### src/rtl/fetch_pc_if.sv
// fetch_pc_if: redirect, instruction-memory and decode-side signals of the fetch stage.
interface fetch_pc_if;
    logic        redirectValid;
    logic [31:0] redirectPC;
    logic        imemReqValid;
    logic [31:0] imemReqAddr;
    logic        imemReqReady;
    logic        imemRespValid;
    logic [31:0] imemRespData;
    logic        instValid;
    logic [31:0] instData;
    logic [31:0] instPC;
    logic        instReady;
    logic        fetchMisaligned;
    modport master (
        input  redirectValid, redirectPC, imemReqReady, imemRespValid, imemRespData, instReady,
        output imemReqValid, imemReqAddr, instValid, instData, instPC, fetchMisaligned
    );
    modport slave (
        output redirectValid, redirectPC, imemReqReady, imemRespValid, imemRespData, instReady,
        input  imemReqValid, imemReqAddr, instValid, instData, instPC, fetchMisaligned
    );
endinterface

### src/rtl/fetch_pc_unit.sv
// fetch_pc_unit: PC register and single-outstanding instruction fetch feeding a 2-entry decode queue.
module fetch_pc_unit #(
    parameter logic [31:0] RESET_PC = 32'h0000_0000,
    parameter int          QDEPTH   = 2
) (
    input logic        clk,
    input logic        rst_n,
    fetch_pc_if.master bus
);
    typedef enum logic [1:0] {REQ, WAIT, FLUSH, HALT} state_t;
    state_t      state, state_nxt;
    logic [31:0] pc, req_pc;
    logic [31:0] q_pc [2];
    logic [31:0] q_data [2];
    logic [1:0]  count;
    logic        halt_pend, halt_pend_nxt, misaligned;
    logic        hs, pop, push, redir_ok, redir_bad, pending, wr0, wr1, shift;
    assign bus.imemReqValid    = rst_n && state == REQ && count < 2'(QDEPTH);
    assign bus.imemReqAddr     = pc;
    assign bus.instValid       = count != 2'd0;
    assign bus.instData        = q_data[0];
    assign bus.instPC          = q_pc[0];
    assign bus.fetchMisaligned = misaligned;
    assign hs        = bus.imemReqValid && bus.imemReqReady;
    assign pop       = bus.instValid && bus.instReady;
    assign redir_ok  = bus.redirectValid && bus.redirectPC[1:0] == 2'b00;
    assign redir_bad = bus.redirectValid && bus.redirectPC[1:0] != 2'b00;
    // a request is still in flight after this cycle: the redirect must discard its response
    assign pending   = (state == WAIT || state == FLUSH) ? !bus.imemRespValid : hs;
    assign push      = state == WAIT && bus.imemRespValid && !bus.redirectValid;
    assign wr0       = push && (count == 2'd0 || (count == 2'd1 && pop));
    assign wr1       = push && (count == 2'd2 || (count == 2'd1 && !pop));
    assign shift     = pop && count == 2'd2;
    always_comb begin
        state_nxt     = state;
        halt_pend_nxt = halt_pend;
        if (bus.redirectValid) begin
            state_nxt     = pending ? FLUSH : redir_ok ? REQ : HALT;
            halt_pend_nxt = redir_bad && pending;
        end else begin
            case (state)
                REQ:     state_nxt = hs ? WAIT : REQ;
                WAIT:    state_nxt = bus.imemRespValid ? REQ : WAIT;
                FLUSH: begin
                    state_nxt     = !bus.imemRespValid ? FLUSH : halt_pend ? HALT : REQ;
                    halt_pend_nxt = halt_pend && !bus.imemRespValid;
                end
                default: state_nxt = HALT;
            endcase
        end
    end
    always_ff @(posedge clk or negedge rst_n) begin
        if (!rst_n) begin
            state      <= REQ;
            pc         <= RESET_PC;
            req_pc     <= '0;
            count      <= '0;
            halt_pend  <= 1'b0;
            misaligned <= 1'b0;
            q_pc[0]    <= '0;
            q_pc[1]    <= '0;
            q_data[0]  <= '0;
            q_data[1]  <= '0;
        end else begin
            state      <= state_nxt;
            halt_pend  <= halt_pend_nxt;
            misaligned <= redir_bad;
            pc         <= redir_ok ? bus.redirectPC : (hs && !bus.redirectValid) ? pc + 32'd4 : pc;
            req_pc     <= hs ? pc : req_pc;
            count      <= bus.redirectValid ? 2'd0 : count + {1'b0, push} - {1'b0, pop};
            q_pc[0]    <= shift ? q_pc[1] : wr0 ? req_pc : q_pc[0];
            q_data[0]  <= shift ? q_data[1] : wr0 ? bus.imemRespData : q_data[0];
            q_pc[1]    <= wr1 ? req_pc : q_pc[1];
            q_data[1]  <= wr1 ? bus.imemRespData : q_data[1];
        end
    end
endmodule

### src/flat_wrapper.sv
// flat-port wrapper written by rule: the top's interface ports become plain ports
module fetch_pc_unit_flat 
#(
    parameter logic [31:0] RESET_PC = 32'h0000_0000,
    parameter int          QDEPTH   = 2
)
  (clk, rst_n, bus_redirectValid, bus_redirectPC, bus_imemReqReady, bus_imemRespValid, bus_imemRespData, bus_instReady, bus_imemReqValid, bus_imemReqAddr, bus_instValid, bus_instData, bus_instPC, bus_fetchMisaligned);
  fetch_pc_if bus_i ();
  input logic clk;
  input logic rst_n;
  input wire logic [$bits(bus_i.redirectValid)-1:0] bus_redirectValid;
  input wire logic [$bits(bus_i.redirectPC)-1:0] bus_redirectPC;
  input wire logic [$bits(bus_i.imemReqReady)-1:0] bus_imemReqReady;
  input wire logic [$bits(bus_i.imemRespValid)-1:0] bus_imemRespValid;
  input wire logic [$bits(bus_i.imemRespData)-1:0] bus_imemRespData;
  input wire logic [$bits(bus_i.instReady)-1:0] bus_instReady;
  output wire logic [$bits(bus_i.imemReqValid)-1:0] bus_imemReqValid;
  output wire logic [$bits(bus_i.imemReqAddr)-1:0] bus_imemReqAddr;
  output wire logic [$bits(bus_i.instValid)-1:0] bus_instValid;
  output wire logic [$bits(bus_i.instData)-1:0] bus_instData;
  output wire logic [$bits(bus_i.instPC)-1:0] bus_instPC;
  output wire logic [$bits(bus_i.fetchMisaligned)-1:0] bus_fetchMisaligned;
  assign bus_i.redirectValid = bus_redirectValid;
  assign bus_i.redirectPC = bus_redirectPC;
  assign bus_i.imemReqReady = bus_imemReqReady;
  assign bus_i.imemRespValid = bus_imemRespValid;
  assign bus_i.imemRespData = bus_imemRespData;
  assign bus_i.instReady = bus_instReady;
  assign bus_imemReqValid = bus_i.imemReqValid;
  assign bus_imemReqAddr = bus_i.imemReqAddr;
  assign bus_instValid = bus_i.instValid;
  assign bus_instData = bus_i.instData;
  assign bus_instPC = bus_i.instPC;
  assign bus_fetchMisaligned = bus_i.fetchMisaligned;
  fetch_pc_unit #(.RESET_PC(RESET_PC), .QDEPTH(QDEPTH)) u_core (.clk(clk), .rst_n(rst_n), .bus(bus_i));
endmodule
### config.mk
export PLATFORM = ihp-sg13g2
export DESIGN_NAME = fetch_pc_unit_flat
export DESIGN_NICKNAME = d
export VERILOG_FILES = /design/src/rtl/fetch_pc_if.sv /design/src/rtl/fetch_pc_unit.sv /design/src/flat_wrapper.sv
export SDC_FILE = /design/constraint.sdc
export NUM_CORES = 1
export LEC_CHECK = 0
export BUFFER_PORTS_ARGS = -buffer_cell sg13g2_buf_4
export CORE_UTILIZATION = 50
export CTS_BUF_LIST = sg13g2_buf_2
export CTS_CLUSTER_DIAMETER = 200
export DETAILED_ROUTE_END_ITERATION = 6
export PLACE_DENSITY = 0.84
export SLEW_MARGIN = 40
export SYNTH_ARGS = -nofsm -noshare
export SYNTH_HDL_FRONTEND = slang
export SYNTH_SLANG_ARGS = --single-unit
### constraint.sdc
create_clock -name clk -period 2.4 [get_ports clk]
set_input_delay 0.36 -clock clk [delete_from_list [all_inputs] [get_ports clk]]
set_output_delay 0.36 -clock clk [all_outputs]
set_load 0.005 [all_outputs]
==> metrics.txt <==
# TYPE chip_impl_metric gauge
chip_impl_info{name="timing.setup.critical_path_class",value="flip-flop to flip-flop"} 1
chip_impl_metric{name="maxCapViolations",unit=""} 0
chip_impl_metric{name="drv_fanout",unit=""} 1
chip_impl_metric{name="grt_first_pass_wirelength",unit="um"} 43200
chip_impl_metric{name="cts_made_buffers",unit=""} 49
chip_impl_info{name="tritoncts_clock_tree",value="built"} 1
chip_impl_info{name="holdCritPathClass",value="primary input to flip-flop"} 1
chip_impl_metric{name="reg2reg_path_depth",unit=""} 7
chip_impl_metric{name="placed_area",unit="um^2"} 18200
chip_impl_metric{name="die_h",unit="um"} 216
chip_impl_metric{name="post-place-cells",unit=""} 858
chip_impl_metric{name="dr_total_vias",unit=""} 5667
chip_impl_metric{name="antenna_left",unit=""} 0
chip_impl_metric{name="timing.final.hold_violations",unit=""} 0
chip_impl_metric{name="clock_path_buffers",unit=""} 3
chip_impl_metric{name="std_cell_rows",unit=""} 47
chip_impl_metric{name="viasPerCell",unit=""} 6.23
chip_impl_metric{name="cts-resized-gates",unit=""} 0
chip_impl_metric{name="insertion_delay_of_the_later_clocked_pin_in_the_worst_skew_pair",unit="ns"} 0.44
chip_impl_metric{name="die_w",unit="um"} 216
chip_impl_metric{name="gp_routability_congestion",unit=""} 0.538
chip_impl_metric{name="finalSetupViolations",unit=""} 0
chip_impl_metric{name="drive_above_1_share",unit="%"} 24.3
chip_impl_info{name="startpoint",value="u_core.count[0]"} 1
chip_impl_metric{name="diodes",unit=""} 0
chip_impl_metric{name="grt_start_max_net_pins",unit=""} 17
chip_impl_metric{name="register_to_register_setup_slack",unit="ns"} 0.71
chip_impl_metric{name="count_of_different_cell_masters_after_synthesis",unit=""} 35
chip_impl_info{name="crit_path_end_kind",value="flip-flop"} 1
chip_impl_metric{name="first_pass_iters",unit=""} 4
chip_impl_metric{name="netlist_instances",unit=""} 721
chip_impl_metric{name="final-instance-count-excl-fill",unit=""} 909
chip_impl_metric{name="routedWlPerCell",unit="um"} 30.8
chip_impl_metric{name="antenna_found_initial",unit=""} 0
chip_impl_metric{name="maxClockFrequency",unit="MHz"} 592
chip_impl_metric{name="ys_ff_latch",unit=""} 190
chip_impl_metric{name="tightest_slew",unit="ns"} 0.438
chip_impl_metric{name="drt_wl_total",unit="um"} 28000
chip_impl_metric{name="worstPathRequired",unit="ns"} 2.73
chip_impl_info{name="sort_of_element_at_the_start_of_the_critical_path",value="flip-flop"} 1
chip_impl_metric{name="grt.total_usage",unit="%"} 8.08
chip_impl_metric{name="initial_utilization",unit="%"} 51.1
chip_impl_metric{name="clock_skew",unit="ns"} 0.0178
chip_impl_metric{name="post_cts_hold_buffer_count",unit=""} 0
chip_impl_metric{name="detailed_place_hpwl",unit="um"} 22200
chip_impl_metric{name="syn2layout_area_growth",unit="%"} 14.2
chip_impl_metric{name="critical_path.max_fanout",unit=""} 8
chip_impl_metric{name="numPortBuffers",unit=""} 164
chip_impl_metric{name="htreeDepth",unit=""} 5
chip_impl_info{name="failed_checks",value="max-fanout violations"} 1
chip_impl_metric{name="finalCriticalPeriod",unit="ns"} 1.69
chip_impl_metric{name="timing.critical_path.arrival",unit="ns"} 2.02
chip_impl_metric{name="fp.coreArea",unit="um^2"} 32000
chip_impl_metric{name="clkSinkCount",unit=""} 190
chip_impl_info{name="r2r_end",value="u_core.bus.instData[12]"} 1
chip_impl_metric{name="post_route_setup_tns",unit="ns"} 0
chip_impl_metric{name="yosysWarningCount",unit=""} 1
chip_impl_metric{name="first_global_vias",unit=""} 6217
chip_impl_info{name="synth_top_cell_by_area",value="sg13g2_dfrbpq_1"} 1
chip_impl_info{name="startpoint_of_the_worst_slack_reg_to_reg_timing_path",value="u_core.count[0]"} 1
chip_impl_metric{name="finish.instance_area",unit="um^2"} 18700
chip_impl_metric{name="synth_seq_area_share",unit="%"} 57.0
chip_impl_info{name="hold_start",value="bus_redirectPC[24]"} 1
chip_impl_metric{name="grt.overflow.total",unit=""} 0
chip_impl_info{name="clock-root-buffer",value="sg13g2_buf_2"} 1
chip_impl_metric{name="boundaryPins",unit=""} 169
chip_impl_info{name="grt_setup_unrepaired",value="no"} 1
chip_impl_metric{name="first_iter_violations",unit=""} 304
chip_impl_metric{name="layout_worst_path_cycle_share",unit="%"} 70.4
chip_impl_metric{name="postLayoutSetupSlackWorst",unit="ns"} 0.711
chip_impl_info{name="synth_top_cells_by_count",value="sg13g2_mux2_1, sg13g2_dfrbpq_1, sg13g2_buf_1"} 1
chip_impl_metric{name="cellLeakagePower",unit="nW"} 968
chip_impl_metric{name="clock_transition_at_the_registers_of_the_reported_paths",unit="ns"} 0.07
chip_impl_metric{name="design.die.area",unit="um^2"} 46500
chip_impl_metric{name="route.detailed.drc",unit=""} 0
chip_impl_metric{name="fin_nets",unit=""} 979
chip_impl_metric{name="pre_cts_slack",unit="ns"} 0.554
chip_impl_info{name="run_status",value="complete, but fails checks"} 1
chip_impl_metric{name="power.density",unit="nW/um^2"} 450
chip_impl_metric{name="slew_headroom",unit="%"} 82.5
chip_impl_metric{name="maxSlewViolCount",unit=""} 0
chip_impl_info{name="hold-path-endpoint",value="u_core.bus.imemReqAddr[24]"} 1
chip_impl_info{name="synthFlopType",value="sg13g2_dfrbpq_1"} 1
chip_impl_metric{name="post_cts.repair.setup_buffers",unit=""} 0
chip_impl_metric{name="timing.hold.worst_path_depth",unit=""} 3
chip_impl_metric{name="n_tap_cell",unit=""} 0
chip_impl_metric{name="syn-cell-area",unit="um^2"} 16300
chip_impl_metric{name="synth_area_per_cell",unit="um^2"} 22.6
chip_impl_info{name="synth_top_cells_by_area",value="sg13g2_dfrbpq_1, sg13g2_mux2_1, sg13g2_buf_1"} 1
chip_impl_info{name="most_instantiated_library_cell_after_synthesis",value="sg13g2_mux2_1"} 1
chip_impl_metric{name="vdd.ir_drop.worst",unit="mV"} 3.99
chip_impl_metric{name="yosysTopAreaCellShare",unit="%"} 57.0
[layout make-up]
class | count | area, um^2
fillers | 1578 | 13300
clock buffers | 49 | 445
clock inverters | 2 | 10.9
repair buffers | 243 | 2960
flip-flops and latches | 190 | 9310
multi-input cells | 409 | 5840
tie cells | 4 | 29.0
inverters | 12 | 65.3
[flip-flops by register name, indices dropped and copies added (netlist names)]
register,flops
u_core.bus.fetchMisaligned,1
u_core.bus.imemReqAddr,30
u_core.bus.instData,32
u_core.bus.instPC,30
u_core.count,2
u_core.halt_pend,1
u_core.q_data,32
u_core.q_pc,30
u_core.req_pc,30
u_core.state,2
[metrics by stage]
stage,power [W],hold WS (ns),utilization (%)
2_1_floorplan,0.00657,0.272,-
3_3_place_gp,0.00739,0.289,56.9
3_5_place_dp,0.00743,0.291,56.9
4_1_cts,0.00847,0.0482,58.3
5_1_grt,0.00876,0.00143,58.3
6_report,0.00839,0.0691,58.3
[layout by cell type, fill, tap and decap left out, drive strengths merged]
| cell | n |
|---|---|
| a21o | 1 |
| a21oi | 5 |
| a221oi | 3 |
| a22oi | 5 |
| and2 | 6 |
| and3 | 6 |
| and4 | 3 |
| buf | 292 |
| dfrbpq | 190 |
| inv | 14 |
| mux2 | 213 |
| nand2 | 40 |
| nand2b | 5 |
| nand3 | 13 |
| nand3b | 2 |
| nand4 | 7 |
| nor2 | 13 |
| nor2b | 6 |
| nor3 | 6 |
| nor4 | 15 |
| o21ai | 33 |
| or2 | 2 |
| or3 | 1 |
| tielo | 4 |
| xnor2 | 20 |
| xor2 | 4 |
[critical path: stages (launching register included)]
cell,delay (ns)
sg13g2_dfrbpq_1,0.21
sg13g2_nor2b_1,0.10
sg13g2_and2_1,0.24
sg13g2_buf_1,0.24
sg13g2_buf_1,0.21
sg13g2_buf_1,0.25
sg13g2_mux2_1,0.22
sg13g2_mux2_1,0.12
[per-layer routing]
metal | track usage (%) | vias up | routed length [um]
Metal1 | - | 2978 | -
Metal2 | 17.9 | 2621 | 13500
Metal3 | 14.6 | 68 | 14200
Metal4 | 0 | 0 | 296
Metal5 | 0 | - | 0
[logic make-up (layout without fill, tap and decap cells)]
group / after synthesis / count (layout) / share of synthesized area [%]
flops: 190 / 190 / 57.0
buf+inv: 121 / 306 / 7.22
simple gates: 125 / 125 / 7.11
xor+xnor: 24 / 24 / 2.13
compound gates: 47 / 47 / 2.82
other cells: 1 / 4 / 0.0444
mux: 213 / 213 / 23.7
[where the power goes]
part | switching (W) | internal [W] | total (W)
registers | 0.000401 | 0.00536 | 0.00576
logic | 0.000459 | 0.00107 | 0.00153
clock network | 0.000687 | 0.000407 | 0.00110
total | 0.00155 | 0.00684 | 0.00839
[worst max-delay path by stage]
stage | cells after the start | end | slack, ns
CTS | 7 | u_core.bus.instPC[25] | 0.67
global route | 7 | u_core.bus.instData[12] | 0.55
global placement | 7 | u_core.bus.instPC[23] | 0.59
detailed placement | 7 | u_core.bus.instPC[29] | 0.55
finish | 7 | u_core.bus.instData[12] | 0.71
floorplan | 6 | u_core.q_pc[10] | 1.15
(Power assumes the default switching activity.)
